--- src/rtl/exe_muldiv_seq_if.sv ---
// -----------------------------------------------------------------------------
// exe_muldiv_seq_if
//   Request/response bundle between the execute stage and the iterative
//   RV32M multiply/divide sequencer.
//
//   Handshake: the master raises start with funct3/op1/op2 stable and keeps
//   all of them stable until done. The sequencer takes the request on a
//   rising edge where it is ready (not busy) and kill is low. It answers with
//   a one-cycle done pulse, and result holds its value from that pulse until
//   a later operation completes or reset. kill aborts any in-flight operation
//   and overrides a start in the same cycle.
//
//   Signals:
//     start  : request
//     kill   : abort current/requested operation
//     funct3 : M-extension operation select
//     op1    : rs1 value (multiplicand / dividend)
//     op2    : rs2 value (multiplier / divisor)
//     busy   : stall request, high while iterating
//     done   : one-cycle completion pulse
//     result : final value
// -----------------------------------------------------------------------------
interface exe_muldiv_seq_if;
    logic        start;
    logic        kill;
    logic [2:0]  funct3;
    logic [31:0] op1;
    logic [31:0] op2;
    logic        busy;
    logic        done;
    logic [31:0] result;

    modport master (
        output start, kill, funct3, op1, op2,
        input  busy, done, result
    );

    modport slave (
        input  start, kill, funct3, op1, op2,
        output busy, done, result
    );
endinterface

--- src/rtl/exe_muldiv_seq.sv ---
// -----------------------------------------------------------------------------
// exe_muldiv_seq
//   Iterative RV32M multiply/divide sequencer. One 32-step shift-add multiply
//   or restoring divide runs over a single shared 34-bit adder and a 64-bit
//   product/remainder shift register. Division by zero and signed overflow
//   finish immediately without iterating.
//
//   Build option: define EXE_MULDIV_FAST_MUL_EN to finish multiplies in one
//   cycle on a 64-bit hardware multiplier; divides stay iterative.
//
//   Ports:
//     clk     : clock, all state on the rising edge
//     rst     : synchronous reset, active-low
//     md      : request/response bundle (slave side)
//     state_o : current sequencer state (0 IDLE, 1 CALC, 2 DONE) for observation
// -----------------------------------------------------------------------------
module exe_muldiv_seq (
    input  logic                    clk,
    input  logic                    rst,
    exe_muldiv_seq_if.slave         md,
    output logic [1:0]              state_o
);

    typedef enum logic [1:0] {
        S_IDLE = 2'd0,
        S_CALC = 2'd1,
        S_DONE = 2'd2
    } state_e;

    state_e      state_q, state_d;
    logic [4:0]  cnt_q, cnt_d;
    logic [63:0] prod_q, prod_d;    // {partial sum/remainder, multiplier/quotient}
    logic [31:0] opb_q, opb_d;      // multiplicand or divisor magnitude
    logic [2:0]  f3_q, f3_d;
    logic        neg_q, neg_d;      // final value must be negated
    logic [31:0] result_q, result_d;

    // ---------------- request decode ----------------
    logic        a_signed, b_signed, a_neg, b_neg, is_div, is_rem;
    logic [31:0] a_mag, b_mag;
    logic        div_zero, div_ovf, special;
    logic [31:0] special_res;
    logic        neg_in;

    always_comb begin
        a_signed = 1'b0;
        b_signed = 1'b0;
        case (md.funct3)
            3'b000, 3'b001, 3'b100, 3'b110: begin
                a_signed = 1'b1;
                b_signed = 1'b1;
            end
            3'b010:  a_signed = 1'b1;
            default: ;
        endcase
    end

    assign is_div   = md.funct3[2];
    assign is_rem   = md.funct3[1];
    assign a_neg    = a_signed & md.op1[31];
    assign b_neg    = b_signed & md.op2[31];
    assign a_mag    = a_neg ? (~md.op1 + 32'd1) : md.op1;
    assign b_mag    = b_neg ? (~md.op2 + 32'd1) : md.op2;
    assign div_zero = is_div & (md.op2 == 32'd0);
    assign div_ovf  = is_div & a_signed & (md.op1 == 32'h8000_0000) & (md.op2 == 32'hFFFF_FFFF);
    assign special  = div_zero | div_ovf;

    always_comb begin
        special_res = 32'd0;
        if (div_zero)
            special_res = is_rem ? md.op1 : 32'hFFFF_FFFF;
        else if (div_ovf)
            special_res = is_rem ? 32'd0 : 32'h8000_0000;
    end

    // Remainder takes the dividend's sign; everything else the XOR of signs.
    assign neg_in = (is_div & is_rem) ? a_neg : (a_neg ^ b_neg);

`ifdef EXE_MULDIV_FAST_MUL_EN
    logic signed [63:0] fast_a, fast_b, fast_p;
    logic [31:0]        fast_res;
    assign fast_a   = {{32{a_neg}}, md.op1};
    assign fast_b   = {{32{b_neg}}, md.op2};
    assign fast_p   = fast_a * fast_b;
    assign fast_res = (md.funct3[1:0] == 2'b00) ? fast_p[31:0] : fast_p[63:32];
`endif

    // ---------------- shared iteration datapath ----------------
    // Multiply: hi += (lo[0] ? mcand : 0), then shift the 65-bit pair right.
    // Divide: shift {hi,lo} left one, trial-subtract the divisor from the
    // 33-bit partial remainder; carry-in turns the adder into a subtractor.
    logic        calc_div;
    logic [32:0] shifted;
    logic [33:0] add_a, add_b, sum;
    logic [63:0] step;

    assign calc_div = f3_q[2];
    assign shifted  = {prod_q[63:32], prod_q[31]};
    assign add_a    = calc_div ? {1'b0, shifted} : {2'b00, prod_q[63:32]};
    assign add_b    = calc_div ? ~{2'b00, opb_q}
                               : {2'b00, (prod_q[0] ? opb_q : 32'd0)};
    assign sum      = add_a + add_b + {33'd0, calc_div};

    always_comb begin
        if (!calc_div)
            step = {sum[32:0], prod_q[31:1]};
        else if (!sum[33])   // no borrow: divisor fits, keep the difference
            step = {sum[31:0], prod_q[30:0], 1'b1};
        else
            step = {shifted[31:0], prod_q[30:0], 1'b0};
    end

    // Sign correction of the last step's value.
    logic [63:0] mul_full;
    logic [31:0] div_raw, fin_res;
    assign mul_full = neg_q ? (~step + 64'd1) : step;
    assign div_raw  = f3_q[1] ? step[63:32] : step[31:0];

    always_comb begin
        if (calc_div)
            fin_res = neg_q ? (~div_raw + 32'd1) : div_raw;
        else if (f3_q[1:0] == 2'b00)
            fin_res = mul_full[31:0];
        else
            fin_res = mul_full[63:32];
    end

    // ---------------- sequencer ----------------
    always_comb begin
        state_d  = state_q;
        cnt_d    = cnt_q;
        prod_d   = prod_q;
        opb_d    = opb_q;
        f3_d     = f3_q;
        neg_d    = neg_q;
        result_d = result_q;

        case (state_q)
            S_IDLE, S_DONE: begin
                state_d = S_IDLE;
                if (md.start && !md.kill) begin
                    f3_d   = md.funct3;
                    neg_d  = neg_in;
                    prod_d = {32'd0, (is_div ? a_mag : b_mag)};
                    opb_d  = is_div ? b_mag : a_mag;
                    cnt_d  = 5'd31;
                    state_d = S_CALC;
                    if (special) begin
                        result_d = special_res;
                        state_d  = S_DONE;
                    end
`ifdef EXE_MULDIV_FAST_MUL_EN
                    if (!is_div) begin
                        result_d = fast_res;
                        state_d  = S_DONE;
                    end
`endif
                end
            end
            S_CALC: begin
                prod_d = step;
                cnt_d  = cnt_q - 5'd1;
                if (cnt_q == 5'd0) begin
                    result_d = fin_res;
                    state_d  = S_DONE;
                end
            end
            default: state_d = S_IDLE;
        endcase

        // Abort wins over everything, including the final step's write-back.
        if (md.kill) begin
            state_d  = S_IDLE;
            result_d = result_q;
        end
    end

    always_ff @(posedge clk) begin
        if (!rst) begin
            state_q  <= S_IDLE;
            cnt_q    <= 5'd0;
            prod_q   <= 64'd0;
            opb_q    <= 32'd0;
            f3_q     <= 3'd0;
            neg_q    <= 1'b0;
            result_q <= 32'd0;
        end else begin
            state_q  <= state_d;
            cnt_q    <= cnt_d;
            prod_q   <= prod_d;
            opb_q    <= opb_d;
            f3_q     <= f3_d;
            neg_q    <= neg_d;
            result_q <= result_d;
        end
    end

    assign md.busy   = (state_q == S_CALC);
    assign md.done   = (state_q == S_DONE);
    assign md.result = result_q;
    assign state_o   = state_q;

endmodule

--- src/flat_wrapper.sv ---
// flat-port wrapper written by rule: the top's interface ports become plain ports
module exe_muldiv_seq_flat 
  (clk, rst, state_o, md_start, md_kill, md_funct3, md_op1, md_op2, md_busy, md_done, md_result);
  exe_muldiv_seq_if md_i ();
  input  logic clk;
  input  logic rst;
  output logic [1:0] state_o;
  input wire logic [$bits(md_i.start)-1:0] md_start;
  input wire logic [$bits(md_i.kill)-1:0] md_kill;
  input wire logic [$bits(md_i.funct3)-1:0] md_funct3;
  input wire logic [$bits(md_i.op1)-1:0] md_op1;
  input wire logic [$bits(md_i.op2)-1:0] md_op2;
  output wire logic [$bits(md_i.busy)-1:0] md_busy;
  output wire logic [$bits(md_i.done)-1:0] md_done;
  output wire logic [$bits(md_i.result)-1:0] md_result;
  assign md_i.start = md_start;
  assign md_i.kill = md_kill;
  assign md_i.funct3 = md_funct3;
  assign md_i.op1 = md_op1;
  assign md_i.op2 = md_op2;
  assign md_busy = md_i.busy;
  assign md_done = md_i.done;
  assign md_result = md_i.result;
  exe_muldiv_seq u_core (.clk(clk), .rst(rst), .md(md_i), .state_o(state_o));
endmodule
--- config.mk ---
export PLATFORM = ihp-sg13g2
export DESIGN_NAME = exe_muldiv_seq_flat
export DESIGN_NICKNAME = d
export VERILOG_FILES = /design/src/rtl/exe_muldiv_seq_if.sv /design/src/rtl/exe_muldiv_seq.sv /design/src/flat_wrapper.sv
export SDC_FILE = /design/constraint.sdc
export NUM_CORES = 1
export LEC_CHECK = 0
export BUFFER_PORTS_ARGS = -buffer_cell sg13g2_buf_2
export CAP_MARGIN = 20
export CORE_AREA = 18 18 297 300
export DETAILED_ROUTE_END_ITERATION = 12
export DIE_AREA = 0 0 315 318
export PLACE_DENSITY_LB_ADDON = 0.2
export SLEW_MARGIN = 20
export SYNTH_ARGS = -nofsm -noshare
export SYNTH_HDL_FRONTEND = slang
export SYNTH_SLANG_ARGS = --single-unit
export TNS_END_PERCENT = 50
--- constraint.sdc ---
create_clock -name clk -period 5.1 [get_ports clk]
set_clock_uncertainty 0.05 [all_clocks]
set_input_delay 0.51 -clock clk [delete_from_list [all_inputs] [get_ports clk]]
set_output_delay 0.51 -clock clk [all_outputs]
set_load 0.02 [all_outputs]
## Word-level counts from Yosys, hierarchy flattened

Cells that the tools add are included.

| storage, ports and cells | value |
|---|---|
| register bits | 139 |
| input port bits | 71 |
| output and inout port bits | 36 |
| word-level logic and storage cells | 89 |

| operators by class | value |
|---|---|
| $add $sub $neg | 7 |
| eq/ne operators | 11 |
| muxes and demuxes | 33 |
| bitwise operators | 16 |
| reduce and logical (&&, ||, !) cells | 15 |

Operators with widths:

| cell | count |
|---|---|
| two-way mux 32 bit | 16 |
| two-way mux 64 bit | 4 |
| case mux 64 bit (2 select lines) | 1 |
| adder 32 x 1 -> 32 bit (second input constant) | 3 |
| inverter 32 bit | 3 |
| adder 64 x 1 -> 64 bit (second input constant) | 1 |
| == test 32 bit (second input constant) | 2 |
| inverter 64 bit | 1 |
| case mux 32 bit (2 select lines) | 1 |
| adder 34 x 1 -> 34 bit | 1 |
| adder 34 bit | 1 |
| two-way mux 34 bit | 1 |
| inverter 32 -> 34 bit | 1 |
| two-way mux 33 bit | 1 |
| logical NOT 32 bit | 1 |
| case mux 5 bit (2 select lines) | 1 |
| bitwise AND 1 bit | 7 |
| == test 3 bit (second input constant) | 2 |
| two-way mux 2 bit | 3 |
| != test 2 x 1 -> 1 bit (second input constant) | 3 |
| logical NOT 5 bit | 1 |
| two-way mux 5 bit | 1 |
| AND reduction 5 bit | 1 |
| OR reduction 5 bit | 1 |
| other kinds (18) | 24 |

## Depth between registers and ports, before layout

Gate-level depths: netlist of run 1.

| depth | value |
|---|---|
| word-level depth | 13 |
| gate-level depth with buffers | 28 |
| depth with buffers taken out | 16 |

## Worst setup path before layout of run 1

OpenSTA, ideal clock, no wires.

| timing | value |
|---|---|
| path kind | reg2reg |
| from | register u_core.f3_q[2] |
| to | register u_core.result_q[31], in the netlist u_core.md.result[31] |
| arrival time | 3088 ps |
| path slack | 1824 ps |
| stages on the path, launching flop included | 26 |
| path buffers | 9 |
| clock period less this slack | 3276 ps |
| cells stage by stage | dfrbpq_1 > buf_8 > inv_2 > mux2_1 > buf_4 > nand3b_1 > a221oi_1 > buf_4 > or3_1 > buf_8 > a21o_1 > buf_8 > a221oi_1 > buf_4 > buf_8 > a221oi_1 > nand3_1 > o21ai_1 > and4_1 > nand3b_1 > buf_2 > or4_1 > buf_4 > o21ai_1 > mux2_1 > a221oi_1 |

| on the way | value |
|---|---|
| word-level cells in the longest chain between the ends | 12 |
| elaborated cells on any way between the ends | 17 |
| those cells by class | add/sub: 4; mux: 11; bitwise: 2 |

Ends and longest elaborated chain:

| item | RTL line | RTL |
|---|---|---|
| start: declaration | exe_muldiv_seq.sv:34 | `logic [2:0] f3_q, f3_d;` |
| start signal: assignment | exe_muldiv_seq.sv:184 | `f3_q <= 3'd0;` |
| start signal: assignment | exe_muldiv_seq.sv:192 | `f3_q <= f3_d;` |
| two-way mux 33 bit / two-way mux 34 bit (equally long branches) | exe_muldiv_seq.sv:99, exe_muldiv_seq.sv:100 |  |
| adder 34 bit | exe_muldiv_seq.sv:102 | `assign sum = add_a + add_b + {33'd0, calc_div};` |
| adder 34 x 1 -> 34 bit | exe_muldiv_seq.sv:102 |  |
| two-way mux 64 bit | exe_muldiv_seq.sv:107 | `else if (!sum[33])` |
| two-way mux 64 bit | exe_muldiv_seq.sv:105 | `if (!calc_div)` |
| inverter 64 bit / two-way mux 32 bit (equally long branches) | exe_muldiv_seq.sv:116, exe_muldiv_seq.sv:117 |  |
| adder 64 x 1 -> 64 bit / inverter 32 bit (equally long branches) | exe_muldiv_seq.sv:116, exe_muldiv_seq.sv:121 |  |
| two-way mux 64 bit / adder 32 x 1 -> 32 bit (equally long branches) | exe_muldiv_seq.sv:116, exe_muldiv_seq.sv:121 |  |
| two-way mux 32 bit, on equally long branches | exe_muldiv_seq.sv:122, exe_muldiv_seq.sv:121 |  |
| two-way mux 32 bit * | exe_muldiv_seq.sv:120 | `if (calc_div)` |
| two-way mux 32 bit * | exe_muldiv_seq.sv:163 | `if (cnt_q == 5'd0) begin` |
| case mux 32 bit (2 select lines) * | exe_muldiv_seq.sv:138 | `case (state_q)` |
| end signal: assignment | exe_muldiv_seq.sv:194 | `result_q <= result_d;` |
| end: declaration | exe_muldiv_seq.sv:36 | `logic [31:0] result_q, result_d;` |

Mark *: on every way between the ends. The rest lies on a longest branch, timed or not. The select of a mux whose other input is x is not followed.
A chain may end at the register's enable or synchronous reset.

## Worst setup path after layout of run 1

| timing | value |
|---|---|
| from | register u_core.f3_q[2] |
| to | register u_core.result_q[23], in the netlist u_core.md.result[23] |

The elaborated chain is that of the path after synthesis.

==> results.md, run 1 <==
- Outcome: finished, violations left
- Failing checks: fanout limit
- Fin Hold WS: 0.249 ns
- Actual slew at the worst max-slew pin: ~0.66 ns
- Total gr overflow: 0
- F_max: 213 MHz
- Cts-stage hold buffer count: 0
- Overall power: around 4.3 mW
- Reg2reg path depth: 23
- Kind of critical path: reg2reg
- Io pins: between 100 and 150
- Critical Path, Cell by Cell: buf_1, buf_1, buf_1, buf_1, buf_1, o21ai_1, and4_1, nand2_1, a21oi_1, a221oi_1, buf_8, buf_2, buf_1, o21ai_1, and3_1, nor3_1, nand4_1, buf_1, nor3_2, or3_1, nand4_1, mux2_1, a221oi_1
- Antenna Nets Post-Route: 0
- Final period util: 0.921
- Max-fanout violation count: 1
- CP endpoint kind: flop
- Pins over their slew limit: 0
- Initial Util: 0.444
- Cts bufs inserted: 49
- Antenna violations before repair: 0
- Synth Warn #: 1
- Register area share after synthesis: 0.197
- Cells resized by post-CTS repair: 0
- CP required: about 5.2 ns
- CP Max Fanout: 8
- Worst vdd ir: 3.74 mV
- Row cnt: 74
- Fin nets: between 3000 and 4000
- Area growth from synthesis to layout: 6.89%
- Root Driver: buf_16
- Synth top area share: 0.197
- Skew-Pair Late Insertion Delay: slightly above 0.3 ns
- Max-Cap Viols: 0
- Register bit total from synthesis: 139
- # DRC: 0
- Chip width: ~320 um
- R2r setup slk: 0.40 ns
- Non-filler instance count after layout: around 3200
- Core area: slightly below 80000 um^2
- Iter 0 DRT Violations: between 2000 and 2500
- Sw Share: 0.252
- Net Switching: about 1.1 mW
- Metal2 Routed Length: 46100 um
- Routed wire per std cell: 32.5 um
- CTS max path bufs: 3
- Full die area: around 100000 um^2
- Slowest cell on crit path: a221oi_1
- Drt total wl: 103000 um
- GPL Wtd Cong: ~0.56
- Final Setup Violations: 0
- Synth Cell Area: approximately 35000 um^2
- Cells after DPL: 3100
- First-pass GRT wire length: approximately 150000 um
- Clk pwr share: 0.445
- Antenna diode count: 0
- Comb pwr share: 0.190
- Pint: ~3.2 mW
- RSZ-0062 raised after global routing: false
- Cell variety after synth: 41
- H-Tree Depth: 5
- Final-report hold violation count: 0
- CTS Sinks: around 140
- Post-synth top flop: dfrbpq_1
- Critical Path Most Common Cell: buf_1
- Syn Inst Count: about 3000
- Largest net degree at the start of global routing: 17
- Worst-path clk slew: around 0.02 ns
- Setup repair bufs after CTS: 0
- DRT Pass-1 Iters: 5
- Chip Height: between 300 and 400 um
- Largest area contributor in the netlist: dfrbpq_1
- Metal3 WL post-DR: about 48000 um
- WP data arrival: about 4.8 ns
- Final HPWL DP: about 86000 um
- IO Port Bufs: about 110
- Post-synth top cells: nor2_1 (319), buf_1 (291), nand2_1 (290), o21ai_1 (277), a21oi_1 (275)
- Final core utilization: 0.475
- Hold depth: 2
- Max-slew headroom: 0.738
- Tmin final: ~4.7 ns
- # Taps: 0
- Most common cell in the synthesized netlist: nor2_1
- Vias in the first global route: 20900
- Synth Area per Inst: roughly 12 um^2
- Power Dens Cells: roughly 120 nW/um^2
- Hold Crit Class: reg2reg
- Leak pwr: 2690 nW
- DR vias/cell: between 7 and 8
- CP Launch Type: flop
- CTS tree: built
- CP peak stage delay: 0.57 ns
- Via count: around 22000
- Power share of the sequential group: 0.366
- Metal4 wire length: around 9000 um
- Setup TNS: 0 ns
- GRT Util Overall: 0.132
- Share of cells above drive strength 1: 0.0579
- Synth top area cells: dfrbpq_1 (20%), o21ai_1 (7.3%), a21oi_1 (7.2%)
[critical path: cells and delay by family, from the launching register on]
family / cells / cell delay [ns]
buffers and inverters: 9 / 1.51
flip-flops: 1 / 0.20
multiplexers: 1 / 0.17
AO/OA/AOI/OAI: 5 / 1.08
AND/OR/NAND/NOR: 8 / 1.54
[flip-flops by register name (all words and copies together) (netlist names)]
name	flops
u_core.md.result	32
u_core.f3_q	3
u_core.neg_q	1
u_core.prod_q	64
u_core.cnt_q	5
u_core.state_o	2
u_core.opb_q	32
[per-layer routing]
| layer | vias to the layer above | share of wire | track usage |
|---|---|---|---|
| Metal1 | 10500 | - | - |
| Metal2 | 10400 | 0.45 | 0.310 |
| Metal3 | 1223 | 0.46 | 0.219 |
| Metal4 | 50 | 0.086 | 0.00702 |
| Metal5 | - | 0.0025 | 0 |
[final timing paths]
path / from / to
worst max register to register: u_core.f3_q[2] / u_core.md.result[23]
worst min register to register: u_core.opb_q[10] / u_core.opb_q[10]
worst min-delay path: u_core.opb_q[10] / u_core.opb_q[10]
worst max-delay path: u_core.f3_q[2] / u_core.md.result[23]
[cell type report]
class,count,area [um^2]
Clock inverter,11,59.9
Sequential cell,139,6810
Inverter,74,406
Fill cell,4952,40900
Clock buffer,49,2220
Timing Repair Buffer,414,3220
Multi-Input combinational cell,2334,23300
Tie cell,139,1010
[per-stage QoR]
step	cell area, um^2	worst slack, ns
after floorplan	35600	1.82
final	37000	0.404
after global placement	34700	0.752
after detailed placement	34700	0.589
after CTS	37000	0.574
after global routing	37000	0.132
[cell usage in the layout, fill, tap and decap left out, types with 28 or more instances in the layout]
cell and count:
a21o_1 59, a21oi_1 275, a221oi_1 76, a22oi_1 95
and2_1 93, and3_1 32, buf_1 304, buf_16 49
buf_2 109, dfrbpq_1 139, inv_1 83, mux2_1 66
nand2_1 290, nand2b_1 101, nand3_1 143, nand3b_1 39
nand4_1 45, nor2_1 319, nor2b_1 47, nor3_1 71
nor4_1 28, o21ai_1 277, or2_1 38, tiehi 139
xnor2_1 103, xor2_1 62
[kinds of logic after synthesis]
kind of cell / count (synthesis) / share of synthesized area
compound gates: 787 / 0.230
xor+xnor: 165 / 0.0692
buf+inv: 500 / 0.131
flops: 139 / 0.197
mux: 70 / 0.0385
other cells: 1 / 0.000210
simple gates: 1312 / 0.334
[power groups by stage]
stage          Clock (mW)  Sequential, mW  Combinational [mW]
2_1_floorplan           0            1.55               0.610
6_report             1.91            1.57               0.813
4_1_cts              1.92            1.57               0.793
3_5_place_dp            0            1.58               0.788
5_1_grt              1.97            1.57               0.885
3_3_place_gp            0            1.58               0.780
No activity file was read; power rests on OpenSTA's default activity.
==> run 2: changes to the inputs <==
--- a/config.mk
+++ b/config.mk
@@ -5,11 +5,13 @@
 export SDC_FILE = /design/constraint.sdc
 export NUM_CORES = 1
 export LEC_CHECK = 0
+export ABC_AREA = 1
 export BUFFER_PORTS_ARGS = -buffer_cell sg13g2_buf_2
 export CAP_MARGIN = 20
-export CORE_AREA = 18 18 297 300
+export CORE_AREA = 18 18 260 263
+export CTS_BUF_LIST = sg13g2_buf_8 sg13g2_buf_16
 export DETAILED_ROUTE_END_ITERATION = 12
-export DIE_AREA = 0 0 315 318
+export DIE_AREA = 0 0 278 281
 export PLACE_DENSITY_LB_ADDON = 0.2
 export SLEW_MARGIN = 20
 export SYNTH_ARGS = -nofsm -noshare
==> run 2 against run 1 <==
- sequential share of layout area up 4.1 points
- first-iteration DRC count down 39%
- utilization up 4.3 points
- non-clock buffer count down 20
- global-route usage down 1.0 points
- the flow still finishes with violations (fanout limit)
- sequential power about the same
==> results.md, run 2 <==
- Fin Hold WS: 0.243 ns (-0.00575 ns)
- Via count: 17100 (-23%)
- Slowest cell on crit path: dfrbpq_2
- Root Driver: buf_8
- Actual slew at the worst max-slew pin: 0.458 ns (-0.199 ns)
- Post-synth top cells: nor2_1 (334), nand2_1 (322), a21oi_1 (286), inv_1 (246), o21ai_1 (199)
- Final HPWL DP: 60800 um (-29%)
- Leak pwr: 1870 nW (-31%)
- Cts-stage hold buffer count: 0 (unchanged)
- Syn Inst Count: 2324 (-22%)
- Antenna diode count: 0 (unchanged)
- Cell variety after synth: 37 (-9.8%)
- Chip width: 278 um (-12%)
- Full die area: 78100 um^2 (-22%)
- Area growth from synthesis to layout: 16.6%
- Number of flip-flops in the largest register: 64 (unchanged)
- Antenna Nets Post-Route: 0 (unchanged)
- WP data arrival: 5.03 ns (+0.23 ns)
- Critical path's top delay family: simple AND/OR/NAND/NOR gates
- Power Dens Cells: 128 nW/um^2 (+10%)
- Max-slew headroom: 0.817 (+0.0794)
- Max-Cap Viols: 0 (unchanged)
- Kind of critical path: reg2reg
- Antenna violations before repair: 0 (unchanged)
- Final-report hold violation count: 0 (unchanged)
- Synth Cell Area: 25900 um^2 (-25%)
- # DRC: 0 (unchanged)
- Register area share after synthesis: 0.263 (+0.0659)
- Synth Area per Inst: 11.2 um^2 (-4.1%)
- DRT Pass-1 Iters: 5 (unchanged)
- Outcome: finished, violations left
- Most common cell in the synthesized netlist: nor2_1
- CP Launch Type: flop
- Core area: 58400 um^2 (-25%)
- Hold Crit Class: reg2reg
- Largest net degree at the start of global routing: 17 (unchanged)
- F_max: 207 MHz (-2.8%)
- Chip Height: 281 um (-12%)
- Vias in the first global route: 16100 (-23%)
- Routed wire per std cell: 27.0 um (-17%)
- Tmin final: 4.83 ns (+0.135 ns)
- Cts bufs inserted: 49 (unchanged)
- Synth Warn #: 1 (unchanged)
- Most frequent cells in the layout: nor2_1 (331), nand2_1 (315), a21oi_1 (283)
- Overall power: 3.87 mW (-9.8%)
- Total gr overflow: 0 (unchanged)
- CTS Sinks: 139 (unchanged)
- Drt total wl: 73900 um (-28%)
- Worst-path clk slew: 0.03 ns (about the same)
- Failing checks: fanout limit
- Pins over their slew limit: 0 (unchanged)
- Register bit total from synthesis: 139 (unchanged)
- Share of cells above drive strength 1: 0.0993 (+0.0414)
- Max-fanout violation count: 1 (unchanged)
- Post-synth top flop: dfrbpq_1
- Synth top area cells: dfrbpq_1 (26%), a21oi_1 (10%), nor2_1 (9.4%)
- Critical Path Most Common Cell: nand2_2
- # Taps: 0 (unchanged)
- Commonest non-fill, non-tap cell in the layout: nor2_1
- Initial Util: 0.444 (-0.000494)
- CTS tree: built
- CTS max path bufs: 3 (unchanged)
- Fin nets: 2800 (-13%)
- Skew-Pair Late Insertion Delay: 0.38 ns (+0.07 ns)
- DR vias/cell: 6.24 (-11%)
- Final period util: 0.947 (+0.0264)
- Buf+Inv Stages, Crit Path: 5 (-4)
- H-Tree Depth: 5 (unchanged)
- Final Setup Violations: 0 (unchanged)
- CP Max Fanout: 8 (unchanged)
- First-pass GRT wire length: 110000 um (-28%)
- RSZ-0062 raised after global routing: true
- CP endpoint kind: flop
- Synth top area share: 0.263 (+0.0659)
- GPL Wtd Cong: 0.550 (-1.5%)
- GRT Util Overall: 0.122 (-0.0102)
- CP peak stage delay: 0.26 ns (-0.31 ns)
- Largest Register: u_core.prod_q
- IO Port Bufs: 106 (unchanged)
- Largest area contributor in the netlist: dfrbpq_1
- Worst vdd ir: 3.47 mV (-7.2%)
- Io pins: 107 (unchanged)
- Row cnt: 64 (-14%)
- Iter 0 DRT Violations: 1248 (-39%)
- CP required: 5.30 ns (+0.10 ns)
run 2: cell types whose count changed after synthesis, sizes merged, moves of 38 or more:
cell / delta
nand2b: -50
mux2: -65
o21ai: -78
nor3: -39
inv: +178
a22oi: -56
nand2: +71
buf: -248
and2: -82
xor2: -38
nand3: -39
run 2: kinds of logic after synthesis:
logic type      after synthesis  share of synthesized area
xor+xnor                    120                     0.0672
buf+inv                     430                      0.113
simple gates               1017                      0.320
mux                           2                    0.00140
flops                       139                      0.263
compound gates              615                      0.235
other cells                   1                   0.000280
run 2: final timing paths:
path | endpoint | slack (ns) | startpoint | cells past startpoint
setup reg to reg | u_core.md.result[23] | 0.27 | u_core.f3_q[2] | 55
hold / removal | u_core.cnt_q[1] | 0.24 | u_core.cnt_q[1] | 1
hold reg to reg | u_core.cnt_q[1] | 0.24 | u_core.cnt_q[1] | 1
setup / recovery | u_core.md.result[23] | 0.27 | u_core.f3_q[2] | 55
run 2: per-stage QoR:
stage | instances | instance area [um^2] | TNS [ns] | setup slack, ns | util
after floorplan | 2462 | 26900 | 0 | 0.978 | -
after global placement | 2614 | 28000 | -12.73 | -0.463 | 0.479
after detailed placement | 2614 | 28000 | -17.65 | -0.608 | 0.479
after CTS | 2674 | 29600 | 0 | 0.0716 | 0.506
after global routing | 2738 | 30200 | -0.564 | -0.0859 | 0.518
final | 2738 | 30200 | 0 | 0.270 | 0.518
run 2: layer usage:
metal	GRT usage	routed length (um)	vias up
Metal1	-	-	8409
Metal5	0	76	-
Metal3	0.184	30800	834
Metal2	0.300	36100	7836
Metal4	0.0146	7030	18
run 2: worst register-to-register path: cells and delay by family, from the launching register on:
kind / cells / stage delay [ns]
compound gates: 4 / 0.46
flops: 1 / 0.26
simple gates: 45 / 3.34
buf+inv: 5 / 0.49
xor+xnor: 1 / 0.09
run 2: area by class of cell:
cell class	count	area, um^2
clock buffers	49	1500
clock inverters	11	59.9
fillers	3662	28200
inverters	252	1420
multi-input cells	1754	16300
flip-flops and latches	139	6810
tie cells	139	1010
repair buffers	394	3140
run 2: what timing repair did:
item,4_1_cts,5_1_grt
setup endpoints to repair,32,32
pin swaps,1,29
resized for setup,3,38
setup buffers,0,64
run 2: report_power, final:
part	total (mW)	internal (mW)	switching [mW]
Sequential	1.56	1.53	0.0260
Clock	1.39	0.937	0.448
Combinational	0.921	0.305	0.616
Total	3.87	2.78	1.09
